This run uses the IHP SG13G2 PDK with a modified .lib file. The gates' delay, capacitance and power values were changed, so the results differ from those of the original IHP SG13G2. The other PDK files (.lef, .gds, wire RC) are unchanged.

<file path="config.mk">
export PLATFORM = ihp-sg13g2
export DESIGN_NAME = esfa_benchmark_sequencer
export DESIGN_NICKNAME = d
export VERILOG_FILES = /design/src/rtl/esfa_benchmark_sequencer.sv
export SDC_FILE = /design/constraint.sdc
export NUM_CORES = 1
export LEC_CHECK = 0
export BUFFER_PORTS_ARGS = -buffer_cell sg13g2_buf_2
export CAP_MARGIN = 20
export CORE_MARGIN = 20
export CORE_UTILIZATION = 52
export CTS_CLUSTER_SIZE = 7
export DETAILED_ROUTE_END_ITERATION = 16
export LIB_FILES = /design/modified/sg13g2_stdcell_typ_1p20V_25C.lib
export PLACE_DENSITY = 0.78
export SYNTH_ARGS = -nofsm -noshare
export SYNTH_HDL_FRONTEND = slang
export SYNTH_SLANG_ARGS = --single-unit
</file>
<file path="constraint.sdc">
create_clock -name clk -period 1.8 [get_ports clk]
set_input_delay 0.18 -clock clk [delete_from_list [all_inputs] [get_ports clk]]
set_output_delay 0.18 -clock clk [all_outputs]
set_load 0.02 [all_outputs]
</file>
<file path="src/rtl/esfa_benchmark_sequencer.sv">
// Benchmark campaign controller: issues NUM_RUNS start pulses to one datapath,
// times out stalled runs, and tallies failures and active cycles.
module esfa_benchmark_sequencer #(
  parameter int NUM_RUNS = 16,
  parameter int RUN_W    = 8,
  parameter int CNT_W    = 32,
  parameter int TIMEOUT  = 4096
) (
  input  logic             clk,
  input  logic             reset,
  input  logic             doRun,
  output logic             dutStart,
  input  logic             dutDone,
  input  logic             dutPass,
  output logic             isRunning,
  output logic             wasSuccessful,
  output logic             timedOut,
  output logic [RUN_W-1:0] runIndex,
  output logic [RUN_W-1:0] failCount,
  output logic [CNT_W-1:0] cycleCount
);

  localparam int TMR_W = (TIMEOUT > 1) ? $clog2(TIMEOUT) : 1;
  localparam logic [TMR_W-1:0] TMR_LAST = TMR_W'(TIMEOUT - 1);
  localparam logic [RUN_W-1:0] RUN_LAST = RUN_W'(NUM_RUNS - 1);

  typedef enum logic [2:0] {
    S_IDLE,
    S_LAUNCH,
    S_WAIT,
    S_CHECK,
    S_DONE
  } state_t;

  state_t           state_reg, state_next;
  logic [TMR_W-1:0] timer_reg, timer_next;
  logic [RUN_W-1:0] run_reg, run_next;
  logic [RUN_W-1:0] fail_reg, fail_next;
  logic [CNT_W-1:0] cyc_reg, cyc_next;
  logic             timed_reg, timed_next;
  logic             success_reg, success_next;
  logic             active;

  always_ff @(posedge clk or posedge reset) begin
    if (reset) begin
      state_reg   <= S_IDLE;
      timer_reg   <= '0;
      run_reg     <= '0;
      fail_reg    <= '0;
      cyc_reg     <= '0;
      timed_reg   <= 1'b0;
      success_reg <= 1'b0;
    end else begin
      state_reg   <= state_next;
      timer_reg   <= timer_next;
      run_reg     <= run_next;
      fail_reg    <= fail_next;
      cyc_reg     <= cyc_next;
      timed_reg   <= timed_next;
      success_reg <= success_next;
    end
  end

  always_comb begin
    state_next   = state_reg;
    timer_next   = timer_reg;
    run_next     = run_reg;
    fail_next    = fail_reg;
    cyc_next     = cyc_reg;
    timed_next   = timed_reg;
    success_next = success_reg;
    active       = (state_reg == S_LAUNCH) || (state_reg == S_WAIT) || (state_reg == S_CHECK);

    if (active && (cyc_reg != '1)) begin
      cyc_next = cyc_reg + 1'b1;
    end

    case (state_reg)
      S_IDLE: begin
        if (doRun) begin
          state_next   = S_LAUNCH;
          run_next     = '0;
          fail_next    = '0;
          cyc_next     = '0;
          timed_next   = 1'b0;
          success_next = 1'b0;
        end
      end
      S_LAUNCH: begin
        timer_next = '0;
        state_next = doRun ? S_WAIT : S_IDLE;
      end
      S_WAIT: begin
        timer_next = timer_reg + 1'b1;
        // Abort outranks a completion arriving on the same cycle.
        if (!doRun) begin
          state_next   = S_IDLE;
          success_next = 1'b0;
        end else if (dutDone) begin
          if (!dutPass) begin
            fail_next = fail_reg + 1'b1;
          end
          state_next = S_CHECK;
        end else if (timer_reg == TMR_LAST) begin
          timed_next   = 1'b1;
          fail_next    = fail_reg + 1'b1;
          success_next = 1'b0;
          state_next   = S_DONE;
        end
      end
      S_CHECK: begin
        if (!doRun) begin
          state_next   = S_IDLE;
          success_next = 1'b0;
        end else if (run_reg == RUN_LAST) begin
          state_next   = S_DONE;
          success_next = (fail_reg == '0) && !timed_reg;
        end else begin
          run_next   = run_reg + 1'b1;
          state_next = S_LAUNCH;
        end
      end
      S_DONE: begin
        if (!doRun) begin
          state_next = S_IDLE;
        end
      end
      default: state_next = S_IDLE;
    endcase
  end

  assign dutStart      = (state_reg == S_LAUNCH);
  assign isRunning     = active;
  assign wasSuccessful = success_reg;
  assign timedOut      = timed_reg;
  assign runIndex      = run_reg;
  assign failCount     = fail_reg;
  assign cycleCount    = cyc_reg;

endmodule

</file>
<file path="ihp-sg13g2_excerpts/config.mk">
# From ihp-sg13g2/config.mk (excerpt)
# The design's config.mk overrides what is set with ?=.
export DONT_USE_CELLS += \
sg13g2_lgcp_1 \
sg13g2_sighold \
sg13g2_slgcp_1 \
sg13g2_dfrbp_2
export IO_PLACER_V ?= Metal2
export IO_PLACER_H ?= Metal3
export CORE_MARGIN ?= 17.5
export PLACE_DENSITY ?= 0.65
export MIN_ROUTING_LAYER    ?= Metal2
export MAX_ROUTING_LAYER    ?= Metal5
</file>
<file path="ihp-sg13g2_excerpts/tech.lef">
# From ihp-sg13g2/lef/sg13g2_tech.lef (excerpt)
LAYER Metal1
  TYPE ROUTING ;
  DIRECTION HORIZONTAL ;
  PITCH 0.42 ;
  WIDTH 0.16 ;
END Metal1
LAYER Metal2
  TYPE ROUTING ;
  DIRECTION VERTICAL ;
  PITCH 0.48 ;
  WIDTH 0.20 ;
END Metal2
LAYER Metal3
  TYPE ROUTING ;
  DIRECTION HORIZONTAL ;
  PITCH 0.42 ;
  WIDTH 0.20 ;
END Metal3
LAYER Metal4
  TYPE ROUTING ;
  DIRECTION VERTICAL ;
  PITCH 0.48 ;
  WIDTH 0.20 ;
END Metal4
LAYER Metal5
  TYPE ROUTING ;
  DIRECTION HORIZONTAL ;
  PITCH 0.42 ;
  WIDTH 0.20 ;
END Metal5
# From ihp-sg13g2/lef/sg13g2_stdcell.lef (excerpt)
SITE CoreSite
  CLASS CORE ;
  SIZE 0.48 BY 3.78 ;
END CoreSite
</file>
<file path="ihp-sg13g2_excerpts/setRC.tcl">
# From ihp-sg13g2/setRC.tcl (excerpt)
# kohm/um and pF/um, for estimates until the routed wires are extracted.
set_layer_rc -layer Metal2 -resistance 2.53519E-03 -capacitance 1.69121E-04
set_layer_rc -layer Metal3 -resistance 1.54329E-03 -capacitance 1.82832E-04
set_layer_rc -layer Metal4 -resistance 6.31424E-04 -capacitance 1.66454E-04
set_layer_rc -layer Metal5 -resistance 6.84051E-04 -capacitance 8.57431E-05
set_wire_rc -signal -resistance 2.07259E-03 -capacitance 1.73072E-04
set_wire_rc -clock -resistance 2.48603E-03 -capacitance 1.44812E-04
</file>
<file path="ihp-sg13g2_excerpts/modified/cells.lib">
/* modified .lib: these are not the original PDK's values */
/* An excerpt, not the whole library; the values are the modified ones that the flow read. It holds,
   for a selection of cell families, the type with the most total area after synthesis of the first
   run. It also covers part of the worst setup path after layout of the first run. Some of that
   path's arcs have their delay table, with only the index points near the path's slews and loads.
   Where several tables fit an arc's edges, the slowest sets its delay; tables that set no delay on
   this path are left out. Further tables are examples, with their first few index points only.
   Other cells, attributes and tables are omitted. */
/* /design/modified/sg13g2_stdcell_typ_1p20V_25C.lib (modified) */
library (sg13g2_stdcell_typ_1p20V_25C) {
  delay_model : table_lookup;
  capacitive_load_unit (1,pf);
  leakage_power_unit : "1pW";
  time_unit : "1ns";
  voltage_unit : "1V";
  nom_voltage : 1.2;
  power_lut_template (POWER_7x7ds1) {
    variable_1 : input_transition_time;
    variable_2 : total_output_net_capacitance;
  }
  lu_table_template (TIMING_DELAY_7x7ds1) {
    variable_1 : input_net_transition;
    variable_2 : total_output_net_capacitance;
  }
  power_lut_template (passive_POWER_7x1ds1) {
    variable_1 : input_transition_time;
  }
  cell (sg13g2_a21oi_1) {
    area : 9.072;
    cell_leakage_power : 210.638;
    pin (Y) {
      direction : "output";
      function : "!((A1*A2)+B1)";
      max_capacitance : 0.3;
      timing () {
        related_pin : "A1";
        timing_sense : negative_unate;
        timing_type : combinational;
        cell_rise (TIMING_DELAY_7x7ds1) {
          index_1 ("0.0186, 0.0966, 0.174");
          index_2 ("0.001, 0.0234");
          values ( \
            "0.0408119, 0.155472", \
            "0.0632036, 0.183711", \
            "0.0754608, 0.207453" \
          );
        }
      }
      internal_power () {
        related_pin : "B1";
        rise_power (POWER_7x7ds1) {
          index_1 ("0.0186, 0.0966");
          index_2 ("0.001, 0.0234");
          values ( \
            "0.00130082, 0.00156036", \
            "0.00126634, 0.00141601" \
          );
        }
      }
    }
    pin (A1) {
      direction : "input";
      capacitance : 0.00328517;
    }
    pin (A2) {
      direction : "input";
      capacitance : 0.00332394;
    }
    pin (B1) {
      direction : "input";
      capacitance : 0.00313734;
    }
  }
  cell (sg13g2_and2_1) {
    area : 9.072;
    cell_leakage_power : 165.132;
    pin (X) {
      direction : "output";
      function : "(A*B)";
      max_capacitance : 0.3;
      timing () {
        related_pin : "A";
        timing_sense : positive_unate;
        timing_type : combinational;
        cell_rise (TIMING_DELAY_7x7ds1) {
          index_1 ("0.0186, 0.0966, 0.174");
          index_2 ("0.001, 0.0234");
          values ( \
            "0.0556899, 0.113469", \
            "0.0827292, 0.141326", \
            "0.100473, 0.159764" \
          );
        }
      }
    }
    pin (A) {
      direction : "input";
      capacitance : 0.00246628;
    }
    pin (B) {
      direction : "input";
      capacitance : 0.00246004;
    }
  }
  cell (sg13g2_buf_1) {
    area : 7.2576;
    cell_leakage_power : 114.73;
    pin (X) {
      direction : "output";
      function : "A";
      max_capacitance : 0.3;
      timing () {
        related_pin : "A";
        timing_sense : positive_unate;
        timing_type : combinational;
        cell_rise (TIMING_DELAY_7x7ds1) {
          index_1 ("0.0186, 0.0966");
          index_2 ("0.001, 0.0234");
          values ( \
            "0.0646112, 0.14991", \
            "0.107867, 0.193996" \
          );
        }
      }
    }
    pin (A) {
      direction : "input";
      capacitance : 0.00219549;
    }
  }
  cell (sg13g2_dfrbpq_1) {
    area : 48.9888;
    cell_leakage_power : 719.828;
    pin (Q) {
      direction : "output";
      function : "IQ";
      max_capacitance : 0.3;
      timing () {
        related_pin : "CLK";
        timing_sense : non_unate;
        timing_type : rising_edge;
        cell_rise (TIMING_DELAY_7x7ds1) {
          index_1 ("0.0186, 0.0966");
          index_2 ("0.001, 0.0234, 0.039, 0.0648");
          values ( \
            "0.142244, 0.201616, 0.241034, 0.306435", \
            "0.176434, 0.236329, 0.275852, 0.340928" \
          );
        }
      }
    }
    pin (CLK) {
      direction : "input";
      capacitance : 0.00279738;
      internal_power () {
        rise_power (passive_POWER_7x1ds1) {
          index_1 ("0.0186, 0.0966");
          values ( \
            "0.00607574, 0.00586328" \
          );
        }
      }
    }
    pin (D) {
      direction : "input";
      capacitance : 0.00143382;
    }
    pin (RESET_B) {
      direction : "input";
      capacitance : 0.00513753;
    }
    ff (IQ,IQN) {
      clear : "RESET_B'";
      clocked_on : "CLK";
      next_state : "D";
    }
  }
  cell (sg13g2_inv_1) {
    area : 5.4432;
    cell_leakage_power : 83.1642;
    pin (Y) {
      direction : "output";
      function : "!(A)";
      max_capacitance : 0.3;
      timing () {
        related_pin : "A";
        timing_sense : negative_unate;
        timing_type : combinational;
        cell_rise (TIMING_DELAY_7x7ds1) {
          index_1 ("0.0186, 0.0966, 0.174");
          index_2 ("0.001, 0.0234");
          values ( \
            "0.0269398, 0.111215", \
            "0.0521818, 0.166866", \
            "0.0647917, 0.210949" \
          );
        }
      }
    }
    pin (A) {
      direction : "input";
      capacitance : 0.00206456;
    }
  }
  cell (sg13g2_mux2_1) {
    area : 18.144;
    cell_leakage_power : 278.363;
    pin (X) {
      direction : "output";
      function : "(!S*A0)+(S*A1)";
      max_capacitance : 0.3;
      timing () {
        related_pin : "S";
        timing_sense : negative_unate;
        timing_type : combinational;
        when : "(A0 * !A1)";
        cell_rise (TIMING_DELAY_7x7ds1) {
          index_1 ("0.0966, 0.174");
          index_2 ("0.001, 0.0234");
          values ( \
            "0.181613, 0.266215", \
            "0.206879, 0.291449" \
          );
        }
      }
    }
    pin (A0) {
      direction : "input";
      capacitance : 0.002002;
    }
    pin (A1) {
      direction : "input";
      capacitance : 0.00207692;
    }
    pin (S) {
      direction : "input";
      capacitance : 0.00363622;
    }
  }
  cell (sg13g2_nand3_1) {
    area : 9.072;
    cell_leakage_power : 101.134;
    pin (Y) {
      direction : "output";
      function : "!(A*B*C)";
      max_capacitance : 0.3;
    }
    pin (A) {
      direction : "input";
      capacitance : 0.00204464;
    }
    pin (B) {
      direction : "input";
      capacitance : 0.00213674;
    }
    pin (C) {
      direction : "input";
      capacitance : 0.00211521;
    }
  }
  cell (sg13g2_nand4_1) {
    area : 10.8864;
    pin (Y) {
      direction : "output";
      function : "!(A*B*C*D)";
      max_capacitance : 0.3;
      timing () {
        related_pin : "C";
        timing_sense : negative_unate;
        timing_type : combinational;
        cell_fall (TIMING_DELAY_7x7ds1) {
          index_1 ("0.0186, 0.0966");
          index_2 ("0.001, 0.0234");
          values ( \
            "0.10849, 0.352246", \
            "0.143631, 0.39333" \
          );
        }
      }
    }
    pin (A) {
      direction : "input";
      capacitance : 0.00203843;
    }
    pin (B) {
      direction : "input";
      capacitance : 0.00213734;
    }
    pin (C) {
      direction : "input";
      capacitance : 0.00215064;
    }
    pin (D) {
      direction : "input";
      capacitance : 0.00212953;
    }
  }
  cell (sg13g2_nor2_1) {
    area : 7.2576;
    cell_leakage_power : 115.264;
    pin (Y) {
      direction : "output";
      function : "!(A+B)";
      max_capacitance : 0.3;
    }
    pin (A) {
      direction : "input";
      capacitance : 0.00215888;
    }
    pin (B) {
      direction : "input";
      capacitance : 0.00207253;
    }
  }
  cell (sg13g2_nor4_2) {
    area : 21.7728;
    pin (Y) {
      direction : "output";
      function : "!(A+B+C+D)";
      max_capacitance : 0.6;
      timing () {
        related_pin : "A";
        timing_sense : negative_unate;
        timing_type : combinational;
        cell_rise (TIMING_DELAY_7x7ds1) {
          index_1 ("0.3294, 0.6408");
          index_2 ("0.001, 0.0468, 0.078");
          values ( \
            "0.228718, 0.605766, 0.847382", \
            "0.262907, 0.680746, 0.930076" \
          );
        }
      }
    }
    pin (A) {
      direction : "input";
      capacitance : 0.0040888;
    }
    pin (B) {
      direction : "input";
      capacitance : 0.00405918;
    }
    pin (C) {
      direction : "input";
      capacitance : 0.00402716;
    }
    pin (D) {
      direction : "input";
      capacitance : 0.00392912;
    }
  }
  cell (sg13g2_o21ai_1) {
    area : 9.072;
    cell_leakage_power : 186.161;
    pin (Y) {
      direction : "output";
      function : "!((A1+A2)*B1)";
      max_capacitance : 0.3;
      timing () {
        related_pin : "A1";
        timing_sense : negative_unate;
        timing_type : combinational;
        cell_rise (TIMING_DELAY_7x7ds1) {
          index_1 ("0.0186, 0.0966");
          index_2 ("0.001, 0.0234");
          values ( \
            "0.0648363, 0.216918", \
            "0.0924879, 0.248351" \
          );
        }
      }
      internal_power () {
        related_pin : "B1";
        rise_power (POWER_7x7ds1) {
          index_1 ("0.0186, 0.0966");
          index_2 ("0.001, 0.0234, 0.039");
          values ( \
            "0.000914854, 0.00119228, 0.00118816", \
            "0.000832005, 0.00106478, 0.00108583" \
          );
        }
      }
    }
    pin (A1) {
      direction : "input";
      capacitance : 0.00320297;
    }
    pin (A2) {
      direction : "input";
      capacitance : 0.00317357;
    }
    pin (B1) {
      direction : "input";
      capacitance : 0.00304915;
    }
  }
  cell (sg13g2_or2_1) {
    area : 9.072;
    pin (X) {
      direction : "output";
      function : "(A+B)";
      max_capacitance : 0.3;
      timing () {
        related_pin : "B";
        timing_sense : positive_unate;
        timing_type : combinational;
        cell_rise (TIMING_DELAY_7x7ds1) {
          index_1 ("0.3294, 0.6408, 1.263");
          index_2 ("0.001, 0.0234");
          values ( \
            "0.148416, 0.224702", \
            "0.192067, 0.276771", \
            "0.246938, 0.346574" \
          );
        }
      }
    }
    pin (A) {
      direction : "input";
      capacitance : 0.00207375;
    }
    pin (B) {
      direction : "input";
      capacitance : 0.00192958;
    }
  }
  cell (sg13g2_or3_1) {
    area : 12.7008;
    cell_leakage_power : 212.146;
    pin (X) {
      direction : "output";
      function : "(A+B+C)";
      max_capacitance : 0.3;
    }
    pin (A) {
      direction : "input";
      capacitance : 0.00217915;
    }
    pin (B) {
      direction : "input";
      capacitance : 0.00212321;
    }
    pin (C) {
      direction : "input";
      capacitance : 0.00201859;
    }
  }
  cell (sg13g2_xor2_1) {
    area : 14.5152;
    cell_leakage_power : 164.487;
    pin (X) {
      direction : "output";
      function : "(A^B)";
      max_capacitance : 0.3;
      timing () {
        related_pin : "A";
        timing_sense : non_unate;
        timing_type : combinational;
        cell_rise (TIMING_DELAY_7x7ds1) {
          index_1 ("0.0186, 0.0966, 0.174");
          index_2 ("0.001, 0.0234, 0.039");
          values ( \
            "0.0593135, 0.192574, 0.283843", \
            "0.088213, 0.226005, 0.317571", \
            "0.105899, 0.254146, 0.346479" \
          );
        }
      }
    }
    pin (A) {
      direction : "input";
      capacitance : 0.00591763;
    }
    pin (B) {
      direction : "input";
      capacitance : 0.00528968;
    }
  }
}
</file>
The following results are with the modified .lib, not the original.
**Use of the excerpt's cells after synthesis of the first run**

Instances and area:

| library cell | number | total area (µm²) |
|---|---|---|
| dfrbpq_1 | 65 | 3,184.3 |
| o21ai_1 | 47 | 426.4 |
| a21oi_1 | 42 | 381.0 |
| nor2_1 | 42 | 304.8 |
| nand3_1 | 29 | 263.1 |
| and2_1 | 23 | 208.7 |
| mux2_1 | 11 | 199.6 |
| nand4_1 | 18 | 196.0 |
| or3_1 | 15 | 190.5 |
| buf_1 | 19 | 137.9 |
| inv_1 | 17 | 92.5 |
| xor2_1 | 2 | 29.0 |
| nor4_2 | 1 | 21.8 |
| or2_1 | 2 | 18.1 |
| types not in the excerpt (17) | 108 | 1,175.7 |
| total | 441 | 6,829.4 |

**Slew, load and delay along the final worst setup path of the first run**

Loads are pin plus wire capacitance. Wire resistance can move a delay away from a plain table lookup.

- Kind: reg2reg
- Clock arrival at the launching flip-flop: 0.4461 ns

Arcs:

| library cell | arc | edge in and out | wire delay to the input (ns) | input transition (ns) | load capacitance (pF) | arc delay (ns) |
|---|---|---|---|---|---|---|
| dfrbpq_1 | CLK -> Q | rise -> rise | 0.0000 | 0.0471 | 0.0235 | 0.2144 |
| nand4_1 | C -> Y | rise -> fall | 0.0001 | 0.0922 | 0.0207 | 0.3609 |
| nor4_2 | A -> Y | fall -> rise | 0.0002 | 0.3517 | 0.0221 | 0.4060 |
| or2_1 | B -> X | rise -> rise | 0.0002 | 0.3411 | 0.0173 | 0.2056 |
| nand4_1 | C -> Y | rise -> fall | 0.0002 | 0.0898 | 0.0056 | 0.1913 |
| mux2_1 | S -> X | fall -> rise | 0.0001 | 0.1559 | 0.0020 | 0.2048 |

- Data arrival time: 2.0300 ns
- Required time: 2.1438 ns
- Slack: 0.1138 ns

The following results are with the modified .lib, not the original.
==> Flow_metrics.wiki, run 1 <==
{| class="wikitable"
! Metric !! Value
|-
| Outcome || complete, but fails checks
|-
| Violations in the final reports || max-fanout violations
|-
| Clock Pin Slew Worst Setup and Hold Paths || 0.05 ns
|-
| Critical R2R Capture || failCount[6]
|-
| Antenna Diode Count || 0
|-
| Relative slew margins || roughly 85%
|-
| Cell leakage power || 374 nW
|-
| Largest area contributor in the netlist || sg13g2_dfrbpq_1
|-
| Layout Area Growth over Synthesis || 15.2%
|-
| Clock sink count || 65
|-
| Fmax achieved || between 500 and 600 MHz
|-
| Core Rows || 29
|-
| First-pass detailed-route iteration total || 4
|-
| Routed vias || 3450
|-
| Critical Setup Path Class || flop to flop
|-
| Total CTS buffers || 17
|-
| Startpoint type of the worst setup path || flop
|-
| Endpoints failing setup || 0
|-
| Accumulated negative setup slack || 0 ns
|-
| Top fanout value on the critical path || 6
|-
| Worst R2R Setup Slack || 0.11 ns
|-
| H-tree depth || 4
|-
| Tmin final || 1.69 ns
|-
| Pins over their fanout limit || 1
|-
| Max-cap violation count || 0
|-
| Required @ worst endpoint || about 2.1 ns
|-
| Routed wire length || around 13000 microns
|-
| DRC violation count after routing || 0
|-
| Transition time at the pin with the least slew margin || 0.384 ns
|-
| Total global-route track usage || 7.65%
|-
| Post-route antenna net violation count || 0
|-
| Post-CTS repair timing setup buffer count || 0
|-
| Syn avg cell area || 15.5 sq um
|-
| Synthesized netlist cell count || 441
|-
| Crit path DAT || 2.03 ns
|-
| Crit path capture type || flop
|-
| Total of buffers placed on input and output ports || between 50 and 60
|-
| Worst Hold Margin || ~0.038 ns
|-
| Cell count of the worst reg-to-reg path || 5
|-
| Die outline width || approximately 150 microns
|-
| TAP cells || 0
|-
| Number of nets at the end of the flow || ~530
|-
| RSZ-0062 raised after global routing || false
|-
| Endpoints failing hold || 0
|-
| Power density cells || 324 mW/mm^2
|-
| Share of the yosys chip area belonging to registers || 46.6%
|-
| Maximum clock skew at final layout || ~0.0057 ns
|-
| Total die area || 0.0239 sq mm
|-
| Pin count of the biggest net entering global routing || 17
|-
| Via count of the first global-routing pass || 3376
|-
| Number of antenna violations at the first check in global routing || 0
|-
| Detailed-route wire length per cell || 24.4 microns
|-
| Clock network latency to the later pin of the worst-skew pair || approximately 0.45 ns
|-
| Post-synthesis instance area || 0.00683 sq mm
|-
| Fraction of layout cells with a size suffix above 1 || 18.7%
|-
| Main synth FF type || sg13g2_dfrbpq_1
|-
| Initial Utilization || a little over half
|-
| Biggest area contributors in the synthesized netlist || sg13g2_dfrbpq_1 47%, sg13g2_o21ai_1 6.2%, sg13g2_a21oi_1 5.6%
|-
| Max-slew violation count || 0
|-
| CTS max path bufs || 2
|-
| Largest register FFs || 32
|-
| Area fraction of the dominant cell type after synthesis || 46.6%
|-
| Initial detailed-routing violation count || 168
|-
| Largest voltage drop on the vdd net || 0.00370 V
|-
| Worst hold path class || input port to async pin
|-
| Floorplan die height || 155 microns
|-
| Detailed-route vias per instance || 6.45
|-
| Count of pins on the block boundary || 57
|-
| Filler Cells Inserted || between 600 and 700
|-
| Clock tree from TritonCTS || done
|-
| First-pass GRT wire length || roughly 21000 microns
|-
| Total half-perimeter wirelength after legalization and detailed placement || 10000 microns
|-
| Core outline area || 0.0125 sq mm
|-
| Grt ovf || 0
|-
| GP Congestion || 0.507
|-
| Part of the cycle the worst path needs || 93.7%
|-
| Syn nets || 446
|-
| Clock root buffer || sg13g2_buf_4
|-
| Synth warnings || 1
|-
| Reg-to-reg critical path startpoint || timer_reg[4]
|-
| Post-synthesis cell type count || 31
|-
| Total of flip-flops plus latches after synthesis || 65
|}
==> worst max-delay path by stage <==
stage / slack (ns) / to / startpoint / cells past startpoint
2_1_floorplan: 0.31 / failCount[6] / timer_reg[0] / 8
3_5_place_dp: 0.17 / failCount[6] / timer_reg[0] / 5
5_1_grt: 0.001 / failCount[7] / timer_reg[4] / 5
4_1_cts: 0.14 / isRunning / state_reg[0] / 4
6_report: 0.11 / failCount[6] / timer_reg[4] / 5
3_3_place_gp: 0.29 / failCount[6] / timer_reg[0] / 5
==> where the power goes <==
part           internal (mW)  switching [mW]
clock network          0.693           0.436
registers               1.12          0.0461
logic                 0.0792           0.178
==> cells in the final DEF, fill, tap and decap left out, types with 4 or more instances in the layout <==
cell	netlist	routed
sg13g2_a221oi_1	4	4
sg13g2_or3_1	15	15
sg13g2_nor2_1	42	41
sg13g2_a21oi_1	42	42
sg13g2_and3_1	5	5
sg13g2_and2_1	23	23
sg13g2_nand2_1	25	25
sg13g2_inv_1	17	16
sg13g2_nor3_1	13	13
sg13g2_nor4_1	5	4
sg13g2_a21o_1	6	6
sg13g2_o21ai_1	47	47
sg13g2_buf_1	19	34
sg13g2_nand3b_1	4	4
sg13g2_buf_2	9	76
sg13g2_nand4_1	18	18
sg13g2_nand3_1	29	29
sg13g2_mux2_1	11	11
sg13g2_buf_8	2	16
sg13g2_dfrbpq_1	65	65
sg13g2_and4_1	11	11
sg13g2_nand2b_1	11	11
==> critical path: stages (launching register included) <==
cell             delay (ns)
sg13g2_dfrbpq_1        0.21
sg13g2_nand4_1         0.36
sg13g2_nor4_2          0.41
sg13g2_or2_1           0.21
sg13g2_nand4_1         0.19
sg13g2_mux2_1          0.20
==> cell usage after synthesis (all sizes together), types with 4 or more instances <==
cell    count
dfrbpq     65
nand2b     11
or3        15
a221oi      4
a21oi      42
a21o        6
buf        35
mux2       11
nor3       15
o21ai      47
and2       23
and3        5
nor2       42
nor4        6
inv        17
nand3b      4
nand4      18
nand3      29
and4       11
nand2      25
==> routing by layer <==
metal   share of wire (%)  global-route usage [%]  wire length [microns]  vias up
Metal3                 43                    11.5                   5550       87
Metal2                 54                    20.2                   7070     1581
Metal1                  -                       -                      -     1780
Metal5             0.0077                       0                      1        -
Metal4                3.2                       0                    420        2
==> cell families after synthesis <==
logic type | after synthesis | synth area share, %
buffers and inverters | 52 | 6.32
XOR/XNOR | 3 | 0.638
flip-flops | 65 | 46.6
AND/OR/NAND/NOR | 211 | 29.7
AO/OA/AOI/OAI | 99 | 13.8
multiplexers | 11 | 2.92
==> layout make-up <==
cell class | instances | area (sq um) | share of cell area (%)
clock buffers | 32 | 528 | 6.71
inverters | 17 | 94.3 | 1.20
multi-input cells | 324 | 3230 | 41.0
flip-flops and latches | 65 | 3180 | 40.5
repair buffers | 97 | 833 | 10.6
==> metrics by stage <==
| stage | power (mW) | util [%] | std cells | setup slack (ns) | instance area (sq um) |
|---|---|---|---|---|---|
| after floorplan | 1.35 | - | 441 | 0.311 | 6830 |
| after global placement | 1.42 | 58.2 | 501 | 0.287 | 7290 |
| after detailed placement | 1.44 | 58.2 | 501 | 0.166 | 7290 |
| after CTS | 2.57 | 62.6 | 534 | 0.136 | 7840 |
| after global routing | 2.68 | 62.8 | 535 | 0.00128 | 7870 |
| final | 2.55 | 62.8 | 535 | 0.114 | 7870 |
==> what timing repair did <==
action,in CTS,in global routing
hold buffers,1,1
endpoints found under the hold margin,1,1
setup endpoints to repair,0,4
resized for setup,0,2
No activity file was read; power rests on OpenSTA's default activity.
==> run 2, diff against run 1 <==
- PLACE_DENSITY: 0.78 -> 0.88
- SKIP_CTS_REPAIR_TIMING: default -> 1
The following results are with the modified .lib, not the original.
==> Flow_metrics.wiki, run 2 (synthesized netlist as in run 1, its figures left out) <==
{| class="wikitable"
! Metric !! Value
|-
| Cell count of the worst reg-to-reg path || 5
|-
| Clock tree from TritonCTS || done
|-
| Max incr delay on CP || between 0.3 and 0.4 ns
|-
| Most frequent standard cell in the layout excluding fill and tap cells || sg13g2_buf_2
|-
| Endpoints failing hold || 0
|-
| Startpoint type of the worst setup path || flop
|-
| Floorplan die height || 155 microns
|-
| Top fanout value on the critical path || 8
|-
| Core Rows || 29
|-
| Detailed-route wire length per cell || 25.6 microns
|-
| Clock network latency to the later pin of the worst-skew pair || 0.45 ns
|-
| Worst Hold Margin || 0.0346 ns
|-
| Crit-path leading delay family || simple AND/OR/NAND/NOR gates
|-
| TAP cells || 0
|-
| Length of routed Metal3 wiring || ~6000 microns
|-
| Critical path cell sequence || nand4_1 -> nor4_2 -> or2_1 -> nand4_1 -> mux2_1
|-
| Clock root buffer || sg13g2_buf_4
|-
| Initial Utilization || 54.5%
|-
| Most frequent cells in the layout || 73 x sg13g2_buf_2, 65 x sg13g2_dfrbpq_1, 47 x sg13g2_o21ai_1, 42 x sg13g2_nor2_1, 42 x sg13g2_a21oi_1
|-
| Routed wire length || around 14000 microns
|-
| Endpoints failing setup || 0
|-
| Total die area || ~0.024 sq mm
|-
| Count of pins on the block boundary || 57
|-
| Hold-critical path depth || 4
|-
| Tmin final || around 1.6 ns
|-
| DRC violation count after routing || 0
|-
| First-pass detailed-route iteration total || 4
|-
| Core outline area || 0.0125 sq mm
|-
| Total half-perimeter wirelength after legalization and detailed placement || a little over 10000 microns
|-
| H-tree depth || 4
|-
| RSZ-0062 raised after global routing || false
|-
| Maximum clock skew at final layout || between 0.009 and 0.01 ns
|-
| Clock sink count || 65
|-
| Cell with the largest stage delay on the worst path || sg13g2_nor4_2
|-
| First-pass GRT wire length || 21800 microns
|-
| Grt ovf || 0
|-
| Crit path DAT || ~2 ns
|-
| Outcome || complete, but fails checks
|-
| GP Congestion || 0.545
|-
| Pin count of the biggest net entering global routing || 17
|-
| Post-route antenna net violation count || 0
|-
| Layout Area Growth over Synthesis || 15.0%
|-
| Finished layout cell area || about 0.008 sq mm
|-
| Cell leakage power || around 370 nW
|-
| Total of buffers placed on input and output ports || 56
|-
| Total CTS buffers || 17
|-
| CTS max path bufs || 2
|-
| Detailed-route vias per instance || between 6 and 7
|-
| Critical path depth || 5
|-
| Largest register FFs || 32
|-
| Relative slew margins || 84.2%
|-
| Transition time at the pin with the least slew margin || just under 0.4 ns
|-
| Metal4 wirelength from detailed routing || 416 microns
|-
| Accumulated negative setup slack || 0 ns
|-
| Violations in the final reports || max-fanout violations
|-
| Initial detailed-routing violation count || 227
|-
| Count of buffering cells on the critical path with inverters included || 0
|-
| Max-cap violation count || 0
|-
| Total global-route track usage || about 8%
|-
| Crit path capture type || flop
|-
| Routed vias || 3566
|-
| Worst R2R Setup Slack || 0.16 ns
|-
| Number of nets at the end of the flow || 528
|-
| Clock Pin Slew Worst Setup and Hold Paths || ~0.05 ns
|-
| Max-slew violation count || 0
|-
| Power density cells || 326 mW/mm^2
|-
| Most frequent cell on the critical path || sg13g2_nand4_1
|-
| Fraction of layout cells with a size suffix above 1 || between 15 and 20%
|-
| Number of antenna violations at the first check in global routing || 0
|-
| Pins over their fanout limit || 1
|-
| Antenna Diode Count || 0
|-
| Largest voltage drop on the vdd net || slightly above 0.007 V
|-
| Fmax achieved || 610 MHz
|-
| Part of the cycle the worst path needs || 91.1%
|-
| Critical Setup Path Class || flop to flop
|-
| Die outline width || ~150 microns
|-
| Worst hold path class || input port to flop
|-
| Via count of the first global-routing pass || 3436
|-
| Required @ worst endpoint || 2.14 ns
|-
| Wire length on Metal2 || 7370 microns
|-
| Instance area at placement || ~0.0073 sq mm
|}
[run 2: path summary, 6_finish.rpt]
path,from,to
setup / recovery,timer_reg[0],failCount[6]
hold / removal,dutDone,timedOut
setup reg to reg,timer_reg[0],failCount[6]
hold reg to reg,timedOut,timedOut
max in group asynchronous,reset,wasSuccessful
min in group asynchronous,reset,cycleCount[24]
[run 2: final cells by class]
class                           count  area (sq um)
Sequential cell                    65          3180
Fill cell                         653          4670
Clock buffer                       32           528
Multi-Input combinational cell    324          3220
Timing Repair Buffer               98           826
Inverter                           17          94.3
[run 2: routing by layer]
| layer | part of all wire [%] | vias to the layer above | track usage [%] |
|---|---|---|---|
| Metal1 | - | 1790 | - |
| Metal2 | 54 | 1663 | 20.5 |
| Metal3 | 43 | 111 | 12.0 |
| Metal4 | 3.0 | 2 | 0.0579 |
| Metal5 | 0.044 | - | 0 |
[run 2: worst register-to-register path, stage by stage, from the launching register on]
cell	delay [ns]
sg13g2_dfrbpq_1	0.23
sg13g2_nand4_1	0.33
sg13g2_nor4_2	0.34
sg13g2_or2_1	0.22
sg13g2_nand4_1	0.20
sg13g2_mux2_1	0.22
[run 2: stage by stage]
stage                     power [mW]  util, %  setup WS, ns  cells
after floorplan                 1.35        -         0.311    441
after global placement          1.42     58.2         0.229    502
after detailed placement        1.44     58.2         0.145    502
after CTS                       2.57     62.5         0.127    534
after global routing            2.67     62.7        0.0293    536
final                           2.56     62.7         0.159    536
[run 2: power by group]
group          internal, mW  switching (mW)
registers              1.12          0.0473
clock network         0.693           0.438
logic                0.0782           0.183
==> run 3, diff against run 2 <==
- CORE_ASPECT_RATIO: default -> 0.6
- SKIP_CTS_REPAIR_TIMING: 1 -> default
The following results are with the modified .lib, not the original.
==> Flow_metrics.wiki, run 3 (synthesized netlist as in run 1, its figures left out) <==
{| class="wikitable"
! Metric !! Value
|-
| Transition time at the pin with the least slew margin || 0.444 ns
|-
| Critical Setup Path Class || flop to flop
|-
| Count of pins on the block boundary || 57
|-
| GP Congestion || 0.514
|-
| Relative slew margins || 82.3%
|-
| Launch point of the worst hold path || doRun
|-
| Number of antenna violations at the first check in global routing || 0
|-
| Detailed-route wire length per cell || 27.3 microns
|-
| Max-cap violation count || 0
|-
| Core Rows || 22
|-
| Critical R2R Capture || cycleCount[19]
|-
| Total global-route track usage || 8.44%
|-
| Worst hold path class || input port to flop
|-
| Total of buffers placed on input and output ports || 56
|-
| Tmin final || ~1.6 ns
|-
| Pin count of the biggest net entering global routing || 17
|-
| Worst R2R Setup Slack || roughly 0.17 ns
|-
| Sequential fraction of design power || 36.4%
|-
| Required @ worst endpoint || between 2 and 2.5 ns
|-
| Total die area || about 0.024 sq mm
|-
| Startpoint type of the worst setup path || flop
|-
| Accumulated negative setup slack || 0 ns
|-
| Routed wire length || 14600 microns
|-
| Endpoints failing setup || 0
|-
| Most frequent standard cell in the layout excluding fill and tap cells || sg13g2_buf_2
|-
| Max-slew violation count || 0
|-
| Wire length on Metal2 || roughly 7300 microns
|-
| Number of cells upsized or downsized after cts || 0
|-
| Setup slack at placement || 0.124 ns
|-
| Clock root buffer || sg13g2_buf_8
|-
| Part of the cycle the worst path needs || 90.6%
|-
| Largest voltage drop on the vdd net || between 0.006 and 0.007 V
|-
| First-pass GRT wire length || 23500 microns
|-
| Die outline width || between 150 and 200 microns
|-
| Clock sink count || 65
|-
| Clock network latency to the later pin of the worst-skew pair || 0.39 ns
|-
| Outcome || complete, but fails checks
|-
| Worst path setup slack after routing || 0.170 ns
|-
| Area taken by multi-input logic gates || 0.00321 sq mm
|-
| Endpoints failing hold || 0
|-
| Cell count of the worst reg-to-reg path || 6
|-
| Clock tree from TritonCTS || done
|-
| Clock share of power || 55.4%
|-
| Pins over their fanout limit || 1
|-
| Detailed-route vias per instance || 6.63
|-
| Switching power total || 0.774 mW
|-
| Maximum clock skew at final layout || 0.00300 ns
|-
| Post-route antenna net violation count || 0
|-
| RSZ-0062 raised after global routing || false
|-
| Hold buffer count at CTS || 0
|-
| Total half-perimeter wirelength after legalization and detailed placement || 11100 microns
|-
| Logic pwr share || 8.2%
|-
| Crit path DAT || ~1.9 ns
|-
| Hold-critical path depth || 3
|-
| Fraction of layout cells with a size suffix above 1 || 17.9%
|-
| Antenna Diode Count || 0
|-
| Worst Setup SP || cycleCount[2]
|-
| Initial Utilization || a little under three fifths
|-
| Cell leakage power || 342 nW
|-
| Layout Area Growth over Synthesis || 20.1%
|-
| Storage cell area || 0.00318 sq mm
|-
| Total CTS buffers || 17
|-
| Power density cells || around 390 mW/mm^2
|-
| Design internal power || roughly 2.4 mW
|-
| Floorplan die height || 129 microns
|-
| Initial detailed-routing violation count || 269
|-
| Reg-to-reg critical path startpoint || cycleCount[2]
|-
| Length of routed Metal3 wiring || around 6800 microns
|-
| Fmax achieved || 614 MHz
|-
| Top fanout value on the critical path || 8
|-
| Via count of the first global-routing pass || 3663
|-
| Metal4 wirelength from detailed routing || 452 microns
|-
| Crit path capture type || flop
|-
| TAP cells || 0
|-
| Most frequent cells in the layout || 74 x sg13g2_buf_2, 65 x sg13g2_dfrbpq_1, 47 x sg13g2_o21ai_1, 42 x sg13g2_nor2_1, 42 x sg13g2_a21oi_1
|-
| Clock Pin Slew Worst Setup and Hold Paths || around 0.04 ns
|-
| Post-CTS repair timing setup buffer count || 0
|-
| Hold endpoint || state_reg[2]
|-
| First-pass detailed-route iteration total || 4
|-
| H-tree depth || 4
|-
| Filler Cells Inserted || 612
|-
| Core outline area || around 0.012 sq mm
|-
| Number of nets at the end of the flow || between 500 and 600
|-
| CTS max path bufs || 2
|-
| Largest register FFs || 32
|-
| Grt ovf || 0
|-
| Routed vias || 3562
|-
| Switching power as a share of total power || 24.1%
|-
| Violations in the final reports || max-fanout violations
|-
| DRC violation count after routing || 0
|}
run 3: cell types whose count changed in the layout (fill, tap and decap cells not counted):
| cell | delta |
|---|---|
| sg13g2_buf_16 | +16 |
| sg13g2_buf_8 | -15 |
| sg13g2_buf_1 | +1 |
| sg13g2_buf_2 | +1 |
| sg13g2_buf_4 | -1 |
| sg13g2_dlygate4sd3_1 | -1 |
| sg13g2_nor4_1 | +1 |
| sg13g2_nor4_2 | -1 |
run 3: stage by stage:
step | utilization, % | hold WS (ns) | std cells | total power, mW | instance area (sq um)
floorplan | - | 0.250 | 441 | 1.35 | 6830
global placement | 59.6 | 0.269 | 503 | 1.42 | 7300
detailed placement | 59.6 | 0.282 | 503 | 1.44 | 7300
CTS | 66.8 | 0.0236 | 535 | 3.24 | 8190
global route | 66.9 | 0.0343 | 537 | 3.33 | 8200
finish | 66.9 | 0.0474 | 537 | 3.22 | 8200
run 3: power by group through the flow:
stage	combinational [mW]	clock, mW	sequential, mW
2_1_floorplan	0.164	0	1.19
3_3_place_gp	0.247	0	1.18
3_5_place_dp	0.260	0	1.18
4_1_cts	0.263	1.80	1.17
5_1_grt	0.294	1.86	1.18
6_report	0.263	1.78	1.17
run 3: critical path: stages (launching register included):
cell             delay [ns]
sg13g2_dfrbpq_1        0.21
sg13g2_nand4_1         0.25
sg13g2_nor2_1          0.24
sg13g2_buf_1           0.27
sg13g2_nand4_1         0.25
sg13g2_or3_1           0.20
sg13g2_a21oi_1         0.09
run 3: area by class of cell:
type	count	share of cell area [%]
Clock buffer	32	10.8
Inverter	17	1.15
Sequential cell	65	38.8
Timing Repair Buffer	99	10.1
Multi-Input combinational cell	324	39.2
run 3: routing by layer:
metal | vias to the layer above | track usage (%) | part of all wire [%]
Metal1 | 1793 | - | -
Metal2 | 1652 | 21.1 | 50
Metal3 | 111 | 13.6 | 46
Metal4 | 6 | 0.0583 | 3.1
Metal5 | - | 0.128 | 0.54
run 3: worst max-delay path by stage:
stage,endpoint
floorplan,failCount[6]
global placement,failCount[6]
detailed placement,failCount[7]
CTS,failCount[7]
global route,runIndex[7]
finish,cycleCount[19]
